`src/rtl/delay_seq_ctrl_if.sv`:
```
// delay_seq_ctrl_if: bundles the control/config inputs and the per-stage
// enable/ready signals of the power-up sequencer into one port.
// The master modport is the sequencer side. The slave modport is the
// surrounding system (config registers plus the downstream stages).
interface delay_seq_ctrl_if #(
  parameter int NUM_STAGES  = 4,
  parameter int DELAY_WIDTH = 9,
  parameter int TO_WIDTH    = 12
);
  localparam int CW = ($clog2(NUM_STAGES) > 1) ? $clog2(NUM_STAGES) : 1;

  logic                              enable;
  logic [NUM_STAGES*DELAY_WIDTH-1:0] delay_cfg;
  logic [TO_WIDTH-1:0]               rdy_timeout;
  logic [NUM_STAGES-1:0]             stage_rdy;
  logic [NUM_STAGES-1:0]             stage_en;
  logic                              done;
  logic                              busy;
  logic                              fault;
  logic [CW-1:0]                     cur_stage;

  modport master (
    input  enable, delay_cfg, rdy_timeout, stage_rdy,
    output stage_en, done, busy, fault, cur_stage
  );

  modport slave (
    output enable, delay_cfg, rdy_timeout, stage_rdy,
    input  stage_en, done, busy, fault, cur_stage
  );
endinterface

```
`src/rtl/delay_seq_ctrl.sv`:
```
// delay_seq_ctrl: brings up NUM_STAGES delay-gated resources in order.
// For each stage it waits a programmable delay, raises the stage enable,
// then waits for that stage's ready. Dropping enable tears the stages down
// from the highest stage to the lowest, one stage per cycle. If a ready
// that was already seen drops, all enables are cut and a sticky fault is
// raised.
// Build option: define DLYSEQ_TIMEOUT_EN to add a per-stage ready timeout
// (rdy_timeout cycles; 0 disables it). Without this macro, rdy_timeout is
// ignored and each stage waits for its ready indefinitely.
module delay_seq_ctrl #(
  parameter int NUM_STAGES  = 4,
  parameter int DELAY_WIDTH = 9,
  parameter int TO_WIDTH    = 12
) (
  input  logic             clk,
  input  logic             reset,
  delay_seq_ctrl_if.master sq
);
  localparam int CW    = ($clog2(NUM_STAGES) > 1) ? $clog2(NUM_STAGES) : 1;
  localparam int CFG_W = NUM_STAGES * DELAY_WIDTH;
  localparam logic [CW-1:0] LAST = CW'(NUM_STAGES - 1);

  typedef enum logic [2:0] {
    IDLE,
    WAIT_DLY,
    WAIT_RDY,
    UP,
    DOWN,
    FAULT
  } state_t;

  state_t                 state, state_nxt;
  logic [NUM_STAGES-1:0]  en_q, en_nxt;
  logic                   done_q, done_nxt;
  logic                   fault_q, fault_nxt;
  logic [CW-1:0]          cur_q, cur_nxt, cur_inc;
  logic [DELAY_WIDTH-1:0] cnt_q, cnt_nxt;
  logic [CFG_W-1:0]       dly_q, dly_nxt;
  logic                   lost_rdy;
  logic                   timeout_hit;
  logic                   cleared;

`ifdef DLYSEQ_TIMEOUT_EN
  logic [TO_WIDTH-1:0]    to_cnt_q, to_cnt_nxt;
  logic [TO_WIDTH-1:0]    to_lim_q, to_lim_nxt;

  // Ready timeout fires on the cycle the counter reaches the limit minus one
  always_comb begin
    timeout_hit = (state == WAIT_RDY) && (to_lim_q != '0) &&
                  !sq.stage_rdy[cur_q] &&
                  (to_cnt_q == (to_lim_q - TO_WIDTH'(1)));
  end
`else
  logic unused_timeout;
  assign unused_timeout = ^sq.rdy_timeout;
  assign timeout_hit    = 1'b0;
`endif

  assign cur_inc = cur_q + CW'(1);

  // A stage counts as lost when its enable is high, its ready has already been seen, and the ready is now low
  always_comb begin
    lost_rdy = 1'b0;
    if ((state == WAIT_DLY) || (state == WAIT_RDY) || (state == UP)) begin
      for (int j = 0; j < NUM_STAGES; j++) begin
        if (en_q[j] && !sq.stage_rdy[j] && ((state == UP) || (j < int'(cur_q))))
          lost_rdy = 1'b1;
      end
    end
  end

  // Next-state and next-output logic: a fault wins over enable-low, which wins over normal progression
  always_comb begin
    state_nxt = state;
    en_nxt    = en_q;
    done_nxt  = done_q;
    fault_nxt = fault_q;
    cur_nxt   = cur_q;
    cnt_nxt   = cnt_q;
    dly_nxt   = dly_q;
    cleared   = 1'b0;
`ifdef DLYSEQ_TIMEOUT_EN
    to_cnt_nxt = to_cnt_q;
    to_lim_nxt = to_lim_q;
`endif

    case (state)
      IDLE: begin
        if (sq.enable) begin
          state_nxt = WAIT_DLY;
          cur_nxt   = '0;
          cnt_nxt   = sq.delay_cfg[DELAY_WIDTH-1:0];
          dly_nxt   = sq.delay_cfg;
`ifdef DLYSEQ_TIMEOUT_EN
          to_lim_nxt = sq.rdy_timeout;
          to_cnt_nxt = '0;
`endif
        end
      end

      WAIT_DLY, WAIT_RDY, UP: begin
        if (lost_rdy || timeout_hit) begin
          state_nxt = FAULT;
          en_nxt    = '0;
          done_nxt  = 1'b0;
          fault_nxt = 1'b1;
        end else if (!sq.enable) begin
          state_nxt = DOWN;
          done_nxt  = 1'b0;
        end else if (state == WAIT_DLY) begin
          if (cnt_q != '0) begin
            cnt_nxt = cnt_q - DELAY_WIDTH'(1);
          end else begin
            en_nxt[cur_q] = 1'b1;
            state_nxt     = WAIT_RDY;
`ifdef DLYSEQ_TIMEOUT_EN
            to_cnt_nxt = '0;
`endif
          end
        end else if (state == WAIT_RDY) begin
          if (sq.stage_rdy[cur_q]) begin
            if (cur_q == LAST) begin
              done_nxt  = 1'b1;
              state_nxt = UP;
            end else begin
              cur_nxt   = cur_inc;
              cnt_nxt   = dly_q[int'(cur_inc)*DELAY_WIDTH +: DELAY_WIDTH];
              state_nxt = WAIT_DLY;
            end
          end
`ifdef DLYSEQ_TIMEOUT_EN
          if (!sq.stage_rdy[cur_q] && (to_lim_q != '0) && (to_cnt_q != '1))
            to_cnt_nxt = to_cnt_q + TO_WIDTH'(1);
`endif
        end
      end

      DOWN: begin
        if (en_q == '0) begin
          state_nxt = IDLE;
        end else begin
          for (int j = NUM_STAGES - 1; j >= 0; j--) begin
            if (en_q[j] && !cleared) begin
              en_nxt[j] = 1'b0;
              cleared   = 1'b1;
            end
          end
        end
      end

      FAULT: begin
        en_nxt    = '0;
        done_nxt  = 1'b0;
        fault_nxt = 1'b1;
        if (!sq.enable) begin
          state_nxt = IDLE;
          fault_nxt = 1'b0;
          cur_nxt   = '0;
        end
      end

      default: begin
        state_nxt = IDLE;
      end
    endcase
  end

  // State and output registers, cleared asynchronously by reset
  always_ff @(posedge clk or posedge reset) begin
    if (reset) begin
      state   <= IDLE;
      en_q    <= '0;
      done_q  <= 1'b0;
      fault_q <= 1'b0;
      cur_q   <= '0;
      cnt_q   <= '0;
      dly_q   <= '0;
`ifdef DLYSEQ_TIMEOUT_EN
      to_cnt_q <= '0;
      to_lim_q <= '0;
`endif
    end else begin
      state   <= state_nxt;
      en_q    <= en_nxt;
      done_q  <= done_nxt;
      fault_q <= fault_nxt;
      cur_q   <= cur_nxt;
      cnt_q   <= cnt_nxt;
      dly_q   <= dly_nxt;
`ifdef DLYSEQ_TIMEOUT_EN
      to_cnt_q <= to_cnt_nxt;
      to_lim_q <= to_lim_nxt;
`endif
    end
  end

  assign sq.stage_en  = en_q;
  assign sq.done      = done_q;
  assign sq.fault     = fault_q;
  assign sq.cur_stage = cur_q;
  assign sq.busy      = (state != IDLE);
endmodule

```
`src/flat_wrapper.sv`:
```
// flat-port wrapper written by rule: the top's interface ports become plain ports
module delay_seq_ctrl_flat 
#(
  parameter int NUM_STAGES  = 4,
  parameter int DELAY_WIDTH = 9,
  parameter int TO_WIDTH    = 12
)
  (clk, reset, sq_enable, sq_delay_cfg, sq_rdy_timeout, sq_stage_rdy, sq_stage_en, sq_done, sq_busy, sq_fault, sq_cur_stage);
  delay_seq_ctrl_if #(.NUM_STAGES(NUM_STAGES), .DELAY_WIDTH(DELAY_WIDTH), .TO_WIDTH(TO_WIDTH)) sq_i ();
  input  logic clk;
  input  logic reset;
  input wire logic [$bits(sq_i.enable)-1:0] sq_enable;
  input wire logic [$bits(sq_i.delay_cfg)-1:0] sq_delay_cfg;
  input wire logic [$bits(sq_i.rdy_timeout)-1:0] sq_rdy_timeout;
  input wire logic [$bits(sq_i.stage_rdy)-1:0] sq_stage_rdy;
  output wire logic [$bits(sq_i.stage_en)-1:0] sq_stage_en;
  output wire logic [$bits(sq_i.done)-1:0] sq_done;
  output wire logic [$bits(sq_i.busy)-1:0] sq_busy;
  output wire logic [$bits(sq_i.fault)-1:0] sq_fault;
  output wire logic [$bits(sq_i.cur_stage)-1:0] sq_cur_stage;
  assign sq_i.enable = sq_enable;
  assign sq_i.delay_cfg = sq_delay_cfg;
  assign sq_i.rdy_timeout = sq_rdy_timeout;
  assign sq_i.stage_rdy = sq_stage_rdy;
  assign sq_stage_en = sq_i.stage_en;
  assign sq_done = sq_i.done;
  assign sq_busy = sq_i.busy;
  assign sq_fault = sq_i.fault;
  assign sq_cur_stage = sq_i.cur_stage;
  delay_seq_ctrl #(.NUM_STAGES(NUM_STAGES), .DELAY_WIDTH(DELAY_WIDTH), .TO_WIDTH(TO_WIDTH)) u_core (.clk(clk), .reset(reset), .sq(sq_i));
endmodule
```
`config.mk`:
```
export PLATFORM = asap7
export DESIGN_NAME = delay_seq_ctrl_flat
export DESIGN_NICKNAME = d
export VERILOG_FILES = /design/src/rtl/delay_seq_ctrl_if.sv /design/src/rtl/delay_seq_ctrl.sv /design/src/flat_wrapper.sv
export SDC_FILE = /design/constraint.sdc
export NUM_CORES = 1
export LEC_CHECK = 0
export BUFFER_PORTS_ARGS = -buffer_cell BUFx2_ASAP7_75t_R
export CORE_MARGIN = 2.5
export CORE_UTILIZATION = 50
export CORNER = BC
export DETAILED_ROUTE_END_ITERATION = 6
export PLACE_DENSITY_LB_ADDON = 0.3
export SLEW_MARGIN = 40
export SYNTH_ARGS = -nofsm -noshare
export SYNTH_HDL_FRONTEND = slang
export SYNTH_SLANG_ARGS = --single-unit
```
`constraint.sdc`:
```
# times in ps, capacitances in fF
create_clock -name clk -period 230 [get_ports clk]
set_input_delay 0 -clock clk [delete_from_list [all_inputs] [get_ports clk]]
set_output_delay 0 -clock clk [all_outputs]
set_load 10 [all_outputs]
```
# After elaboration in Yosys (flattened, before gate mapping)
# Cells that the tools add are included.
[op_classes] bitwise_logic=1 shifts=1 n_reduce_logical=43 n_lt_le_gt_ge=5 mux=66 add_sub_neg=2 n_mul=1 n_eq_ne=34
[op_table] cell="$mux 9" n=8
[op_table] cell="$shiftx 36x32->9" n=1
[op_table] cell="$mux 1" n=27
[op_table] cell="$mux 3" n=9
[op_table] cell="$reduce_and 6->1" n=4
[op_table] cell="$mux 4" n=5
[op_table] cell="$mux 2" n=9
[op_table] cell="$pmux 9 s2" n=1
[op_table] cell="$ne 2x1->1 const B" n=7
[op_table] cell="$ne 2x2->1 const B" n=7
[op_table] cell="$logic_and 1x1->1" n=12
[op_table] cell="$ne 4x2->1 const B" n=3
[op_table] cell="$pmux 3 s4" n=1
[op_table] cell="$pmux 4 s3" n=1
[op_table] cell="$ne 5x2->1 const B" n=2
[op_table] cell="$reduce_and 5->1" n=2
[op_table] cell="$ne 3x1->1 const B" n=3
[op_table] cell="$ne 3x2->1 const B" n=3
[op_table] cell="$reduce_and 9->1" n=1
[op_table] cell="$reduce_bool 3->1" n=3
[op_table] cell="$reduce_bool 9->1" n=1
[op_table] cell="$sub 9x1->9 const B" n=1
[op_table] cell="$reduce_and 8->1" n=1
[op_table] cell="$logic_not 1->1" n=7
[op_table] cell="24 further kinds" n=34
[word_totals] regBits=56 word_cells=163 input_bits=55 output_inout_bits=9

# Depth between registers and ports, before layout
# Gate-level depths: netlist of the first run.
[logic_depth] ltp_word=18 ltp_mapped=9 depth_no_buf=6

# Worst setup path before layout of the first run
# OpenSTA, ideal clock, no wires.
[synth_path] path_kind="register to register" from="register u_core.en_q[2], in the netlist u_core.sq.stage_en[2]" to="register u_core.done_q, in the netlist u_core.sq.done" path_stages_with_launch=8 synth_period_minus_slack_ps=239.0 required_ps=214.7 path_buffers=1 setup_ps=15.3 setup_slack_ps=-9.0 arrival_time_ps=223.8 path_cell_list="DFFASRHQNx1 > INVx1 > AO32x1 > AO222x2 > AO21x2 > BUFx3 > OR4x1 > OAI21x1"
[synth_via] elab_chain_cells=7 word_cells_on_any_way=12 cone_classes="4 x eq/ne; 5 x mux; 3 x reduce/logical"
[synth_rtl] item="start: declaration" line_no="delay_seq_ctrl.sv:33" rtl="logic [NUM_STAGES-1:0] en_q, en_nxt;"
[synth_rtl] item="start signal: assignment" line_no="delay_seq_ctrl.sv:184" rtl="en_q <= en_nxt;"
[synth_rtl] item="$logic_and 1x1->1 * (2 in series)" line_no="delay_seq_ctrl.sv:66" rtl="if (en_q[j] && !sq.stage_rdy[j] && ((state == UP) || (j < int'(cur_q))))"
[synth_rtl] item="$mux 1 * (2 in series)" line_no="delay_seq_ctrl.sv:66"
[synth_rtl] item="$mux 1 *" line_no="delay_seq_ctrl.sv:64" rtl="if ((state == WAIT_DLY) || (state == WAIT_RDY) || (state == UP)) begin"
[synth_rtl] item="$ne 4x3->1 (no source line) (tied with other cells)"
[synth_rtl] item="$reduce_and 5->1 (no source line) or $pmux 1 s2 (tied branches)"
[synth_rtl] item="end signal: assignment" line_no="delay_seq_ctrl.sv:185" rtl="done_q <= done_nxt;"
[synth_rtl] item="end: declaration" line_no="delay_seq_ctrl.sv:34" rtl="logic done_q, done_nxt;"
# Every way passes the cells marked *; elsewhere a longest branch is shown, timed or not.
# A chain may end at the register's enable or synchronous reset.

# Final worst setup path of the first run
[layout_path] from="register u_core.cur_q[1], in the netlist u_core.sq.cur_stage[1]" to="register u_core.state[0]"
[layout_via] elab_chain_cells=10 word_cells_on_any_way=22 cone_classes="3 x order compare; 3 x eq/ne; 9 x mux; 7 x reduce/logical"
[layout_rtl] item="start: declaration" line_no="delay_seq_ctrl.sv:36" rtl="logic [CW-1:0] cur_q, cur_nxt, cur_inc;"
[layout_rtl] item="start signal: assignment" line_no="delay_seq_ctrl.sv:187" rtl="cur_q <= cur_nxt;"
[layout_rtl] item="$lt 1x2->1" line_no="delay_seq_ctrl.sv:66"
[layout_rtl] item="$logic_or 1x1->1" line_no="delay_seq_ctrl.sv:66"
[layout_rtl] item="$logic_and 1x1->1" line_no="delay_seq_ctrl.sv:66"
[layout_rtl] item="$mux 1 (4 in series)" line_no="delay_seq_ctrl.sv:66"
[layout_rtl] item="$mux 1" line_no="delay_seq_ctrl.sv:64"
[layout_rtl] item="$ne 5x4->1 (no source line) (tied with other cells)"
[layout_rtl] item="$reduce_and 6->1 (no source line) or $pmux 3 s4 (tied branches)"
[layout_rtl] item="end signal: assignment" line_no="delay_seq_ctrl.sv:183" rtl="state <= state_nxt;"
[layout_rtl] item="end: declaration" line_no="delay_seq_ctrl.sv:32" rtl="state_t state, state_nxt;"
# Several ways; a longest one is shown, not always the timed one. The select of a mux whose other input is x is not followed.

==> impl_metrics.json, run 1 <==
{
  "status": "finished, final reports clean",
  "crit_fanout": 6,
  "initialDrtViolationCount": 145,
  "crit_type": "reg -> reg",
  "cts_made_buffers": 5,
  "gp_congestion": 0.561,
  "start_kind": "flip-flop",
  "r2r_end": "u_core.state[0]",
  "synth_area_um2": 51.9,
  "syn-instance-count": 376,
  "grt_start_max_net_pins": 57,
  "cap_violations": 0,
  "core_area_um2": 98.2,
  "cts_max_level": 2,
  "pin_count": 64,
  "globalRouteTotalUtil_pct": 6.49,
  "drc_errors": 0,
  "r2r_slack_ps": 5,
  "clk_pin_slew_ps": 41,
  "die_w_um": 15.2,
  "slew_headroom_pct": 54.9,
  "viasPerCell": 6.48,
  "wirelength_m2_um": 439,
  "grt_pass1_vias": 4144,
  "cts_tree": "done",
  "clkLatencyLatePin_ps": 48,
  "slowest_stage": "DFFASRHQNx1",
  "ys_seq_area_share_pct": 40.9,
  "dr_total_vias": 4617,
  "setup_violations": 0,
  "top_layer": "M5",
  "antenna_cells": 0,
  "wire_per_inst_um": 1.89,
  "hpwl_um": 867,
  "wl_m3_um": 696,
  "cts.sinks": 56,
  "slew_violations": 0,
  "synth.avg_cell_area_um2": 0.138,
  "irDropWorstVdd_uv": 11200,
  "powerDensity_nw_per_um2": 38800,
  "num_rows": 36,
  "nets": 694,
  "synth_top_cell_by_area": "DFFASRHQNx1",
  "io_buffer_count": 51,
  "synth_most_common_cell": "OA21x2",
  "ys_types": 36,
  "synthFlopType": "DFFASRHQNx1",
  "worstPathArrival_ps": 271,
  "initial_utilization_pct": 52.8,
  "hp-class": "in -> async",
  "fin_crit_ps": 225,
  "slowest_delay_ps": 64,
  "end_kind": "flip-flop",
  "synth.top_cells.by_area": "DFFASRHQNx1 (41%), OA21x2 (11%), NAND2x1 (7.6%)",
  "reg2regPathDepth": 7,
  "grt_overflow": 0,
  "leakagePower_nw": 38.1,
  "yosysTopAreaCellShare_pct": 40.9,
  "path_cells": "INVx1 > AO21x1 > AO222x2 > BUFx3 > OR3x1 > OA211x2 > OA22x2",
  "dr.pass1.iters": 4,
  "fin_util_pct": 73.9,
  "wl_m4_um": 160,
  "reg2reg_from": "u_core.sq.cur_stage[1]",
  "die_h_um": 15.2,
  "clock-root-buffer": "BUFx2",
  "finalClockSkew_ps": 6.67,
  "yosysWarningCount": 1,
  "ctsLongestPathBuffers": 2,
  "synth_common_cells": "OA21x2 (57), DFFASRHQNx1 (56), NAND2x1 (45), AO21x1 (33), INVx1 (32)",
  "cp.required_ps": 276,
  "synthArstFlopShare_pct": 100,
  "rsz0062_at_grt": "yes",
  "grt_first_pass_wirelength_um": 2010,
  "die-area_um2": 231,
  "drive_gt1_share_pct": 54.5,
  "critPathTopFamily": "compound AO/OA/AOI/OAI gates",
  "drt.antenna.violating_nets": 0,
  "timing.setup.tns_ps": 0,
  "timing.final.crit_share_pct": 98.0,
  "area_growth_pct": 39.9,
  "wl_um": 1350,
  "final-hold-violation-count": 0,
  "tightest_slew_ps": 144,
  "synth-seq-cells": 56,
  "cp_num_buf_inv": 2,
  "max_freq_mhz": 4440
}
## sequential cells by signal, indices dropped and copies added (netlist names)
| register | cells |
|---|---|
| u_core.dly_q | 36 |
| u_core.cnt_q | 9 |
| u_core.state | 3 |
| u_core.sq.done | 1 |
| u_core.sq.stage_en | 4 |
| u_core.sq.cur_stage | 2 |
| u_core.sq.fault | 1 |
## area by class of cell
type / instances / area, um^2
Fill cell: 451 / 25.6
Tap cell: 72 / 2.10
Multi-Input combinational cell: 260 / 27.0
Clock inverter: 3 / 0.554
Sequential cell: 56 / 21.2
Clock buffer: 5 / 0.365
Tie cell: 56 / 2.45
Timing Repair Buffer: 227 / 17.4
Inverter: 33 / 1.47
## per-stage QoR
step                std cells  area (um^2)  hold slack [ps]  power [mW]  setup slack, ps
finish                    712         72.6            0.749        2.81             4.70
global route              712         72.6            0.133        2.90           -0.231
floorplan                 431         54.3             3.21        2.21             1.83
global placement          561         61.0             16.4        2.45             8.64
detailed placement        561         61.0             16.6        2.47             5.64
CTS                       686         70.5            -11.8        2.76             2.77
## placed cells by master, fill, tap and decap left out, drive strengths merged
master / Yosys / final
AND4: 2 / 2
AO21: 34 / 35
AND2: 15 / 15
AOI22: 1 / 1
DFFASRHQN: 56 / 56
AND5: 2 / 2
INV: 33 / 35
OA222: 3 / 3
AO22: 3 / 3
AO221: 3 / 3
OAI21: 8 / 8
XOR2: 1 / 1
OR2: 4 / 4
AO222: 3 / 3
OR4: 4 / 4
NAND2: 45 / 45
OA211: 13 / 13
NOR3: 1 / 1
AOI21: 14 / 14
AO33: 1 / 1
AO32: 2 / 2
TIEHI: 1 / 56
NOR2: 11 / 11
AND3: 8 / 8
AO31: 2 / 2
OR3: 14 / 14
CKINVDC: 0 / 1
XNOR2: 4 / 4
OA21: 57 / 57
OA22: 3 / 3
BUF: 27 / 232
AOI221: 1 / 1
## per-layer routing
layer / global-route usage [%] / vias to the layer above
M7: 0 / -
M2: 14.2 / 2456
M6: 0 / 0
M3: 13.4 / 337
M4: 2.19 / 42
M5: 1.62 / 0
M1: - / 1782
## worst reg2reg max path, stage delays in order, from the launching register on
cell	delay (ps)
DFFASRHQNx1	64
INVx1	21
AO21x1	19
AO222x2	37
BUFx3	20
OR3x1	20
OA211x2	25
OA22x2	18
## what timing repair did
item / CTS / global route
setup endpoints to repair: 4 / 36
resized for setup: 0 / 2
pin swaps: 1 / 0
hold buffers: 115 / 23
setup buffers: 1 / 2
hold endpoints to repair: 99 / 18
cloned: 1 / 1
## report_power, final
group | total (mW) | internal [mW] | switching [mW]
Combinational | 1.86 | 0.970 | 0.892
Clock | 0.181 | 0.0452 | 0.136
Sequential | 0.769 | 0.630 | 0.140
## worst max path at each step
stage	endpoint	cells past startpoint	startpoint	slack, ps
2_1_floorplan	u_core.cnt_q[1]	7	u_core.sq.cur_stage[0]	2
4_1_cts	u_core.cnt_q[4]	7	u_core.state[2]	3
3_5_place_dp	u_core.cnt_q[4]	7	u_core.sq.cur_stage[1]	6
5_1_grt	u_core.sq.done	6	u_core.sq.cur_stage[1]	-0.2
6_report	u_core.state[0]	7	u_core.sq.cur_stage[1]	5
3_3_place_gp	u_core.sq.done	6	u_core.sq.cur_stage[1]	9
## logic make-up after synthesis
group	Yosys count	share of synthesized area, %
AOI/OAI and AO/OA	148	31.6
xor gates and xnor gates	5	1.55
buffers and inverters	60	7.17
DFF	56	40.9
other	1	0.0843
and+or+nand+nor	106	18.6
(Power assumes the default switching activity.)
==> run 2, diff against run 1 <==
--- a/config.mk
+++ b/config.mk
@@ -10,7 +10,7 @@
 export CORE_UTILIZATION = 50
 export CORNER = BC
 export DETAILED_ROUTE_END_ITERATION = 6
-export PLACE_DENSITY_LB_ADDON = 0.3
+export PLACE_DENSITY_LB_ADDON = 0.25
 export SLEW_MARGIN = 40
 export SYNTH_ARGS = -nofsm -noshare
 export SYNTH_HDL_FRONTEND = slang
==> impl_metrics.json, run 2 (synthesized netlist as in run 1, its figures left out) <==
{
  "wirelength_m2_um": 450,
  "setup_slack_ps": 2.71,
  "fin_crit_ps": 227,
  "clkLatencyLatePin_ps": 49,
  "grt_start_max_net_pins": 57,
  "pin_count": 64,
  "nets": 699,
  "gp_congestion": 0.605,
  "slew_violations": 0,
  "powerDensity_nw_per_um2": 39000,
  "hpwl_um": 881,
  "irDropWorstVdd_uv": 13700,
  "initialDrtViolationCount": 145,
  "start_kind": "flip-flop",
  "leakagePower_nw": 38.5,
  "max_freq_mhz": 4400,
  "antenna_cells": 0,
  "wl_um": 1390,
  "final_common_cell": "BUFx2",
  "cts_tree": "done",
  "grt_first_pass_wirelength_um": 2120,
  "status": "finished, final reports clean",
  "largest_register": "u_core.dly_q",
  "holdWs_ps": 2.89,
  "clk_pin_slew_ps": 41,
  "dr.pass1.iters": 4,
  "area_growth_pct": 40.5,
  "drc_errors": 0,
  "io_buffer_count": 51,
  "tightest_slew_ps": 143,
  "end_kind": "flip-flop",
  "drive_gt1_share_pct": 55.0,
  "n_fill_cell": 449,
  "crit_type": "reg -> reg",
  "cp.required_ps": 267,
  "core_area_um2": 98.2,
  "slew_headroom_pct": 55.4,
  "final-hold-violation-count": 0,
  "finalClockSkew_ps": 7.30,
  "num_rows": 36,
  "cts.sinks": 56,
  "wl_m3_um": 712,
  "wire_per_inst_um": 1.93,
  "path_cells": "BUFx6f > AND3x1 > BUFx3 > NAND2x2 > BUFx6f > NAND2x1 > OA21x2 > BUFx2",
  "cpMostUsedCell": "BUFx6f",
  "drt.antenna.violating_nets": 0,
  "fin_total_pwr_mw": 2.84,
  "largest_reg_flops": 36,
  "die-area_um2": 231,
  "die_h_um": 15.2,
  "viasPerCell": 6.68,
  "dr_total_vias": 4786,
  "ctsLongestPathBuffers": 2,
  "timing.final.crit_share_pct": 98.8,
  "grt_overflow": 0,
  "die_w_um": 15.2,
  "cts_max_level": 2,
  "timing.setup.tns_ps": 0,
  "slowest_stage": "DFFASRHQNx1",
  "cap_violations": 0,
  "wl_m4_um": 178,
  "slowest_delay_ps": 57,
  "globalRouteTotalUtil_pct": 6.89,
  "layout_common_cells": "BUFx2 (198), OA21x2 (57), DFFASRHQNx1 (56), TIEHIx1 (56), NAND2x1 (44)",
  "crit_fanout": 32,
  "hp-class": "in -> reg",
  "clock-root-buffer": "BUFx2",
  "worstPathArrival_ps": 265,
  "dpl_worst_slack_ps": 4.76,
  "initial_utilization_pct": 52.8,
  "fin_util_pct": 74.2,
  "rsz0062_at_grt": "yes",
  "grt_pass1_vias": 4266,
  "setup_violations": 0,
  "cts_made_buffers": 5
}
==> run 2: cell types whose count changed in the layout (fill, tap and decap cells not counted), sizes merged <==
cell,previous run,this run
AO21,35,34
BUF,232,238
==> run 2: critical path, delay by kind of cell (launching register included) <==
family | cells | cell delay (ps)
flip-flops | 1 | 57
AO/OA/AOI/OAI | 1 | 17
buffers and inverters | 4 | 82
AND/OR/NAND/NOR | 3 | 49
==> run 2: path summary, 6_finish.rpt <==
check | slack, ps | endpoint | startpoint | depth (start not counted)
setup / recovery | 3 | u_core.dly_q[32] | u_core.state[1] | 8
hold / removal | 3 | u_core.cnt_q[6] | sq_delay_cfg[6] | 5
setup reg to reg | 3 | u_core.dly_q[32] | u_core.state[1] | 8
hold reg to reg | 39 | u_core.sq.done | u_core.sq.done | 1
max in group asynchronous | 180 | u_core.dly_q[6] | reset | 5
min in group asynchronous | 4 | u_core.sq.fault | reset | 5
==> run 2: routing by layer <==
metal  GRT usage, %  share of wire [%]
M3             14.3                 51
M7                0                  0
M6                0                  0
M5             1.48                3.2
M4             2.45                 13
M2             15.0                 32
==> run 2: through the flow <==
stage / cell area [um^2] / std cells
floorplan: 54.3 / 431
detailed placement: 61.0 / 561
CTS: 70.5 / 687
finish: 72.9 / 717
global placement: 61.0 / 561
global route: 72.9 / 717
==> run 2: what timing repair did <==
item                                    in CTS  in global routing
pin swaps                                    0                  1
endpoints found under the hold margin      100                 23
setup buffers                                3                  3
hold buffers                               115                 27
gates resized for setup                      0                  5
endpoints found under the setup margin       6                 25
==> run 2: power breakdown <==
group | leakage, nW | internal [mW] | total, mW | switching [mW]
logic | 31.2 | 0.988 | 1.89 | 0.907
registers | 6.80 | 0.630 | 0.766 | 0.136
clock network | 0.518 | 0.0462 | 0.184 | 0.138
total | 38.5 | 1.66 | 2.84 | 1.18
==> run 2: layout make-up <==
type	count	area [um^2]	area share (%)
clock buffers	5	0.365	0.500
flip-flops and latches	56	21.2	29.1
clock inverters	3	0.525	0.720
multi-input cells	259	26.9	37.0
well taps	72	2.10	2.88
repair buffers	233	17.8	24.4
inverters	33	1.49	2.04
tie cells	56	2.45	3.36
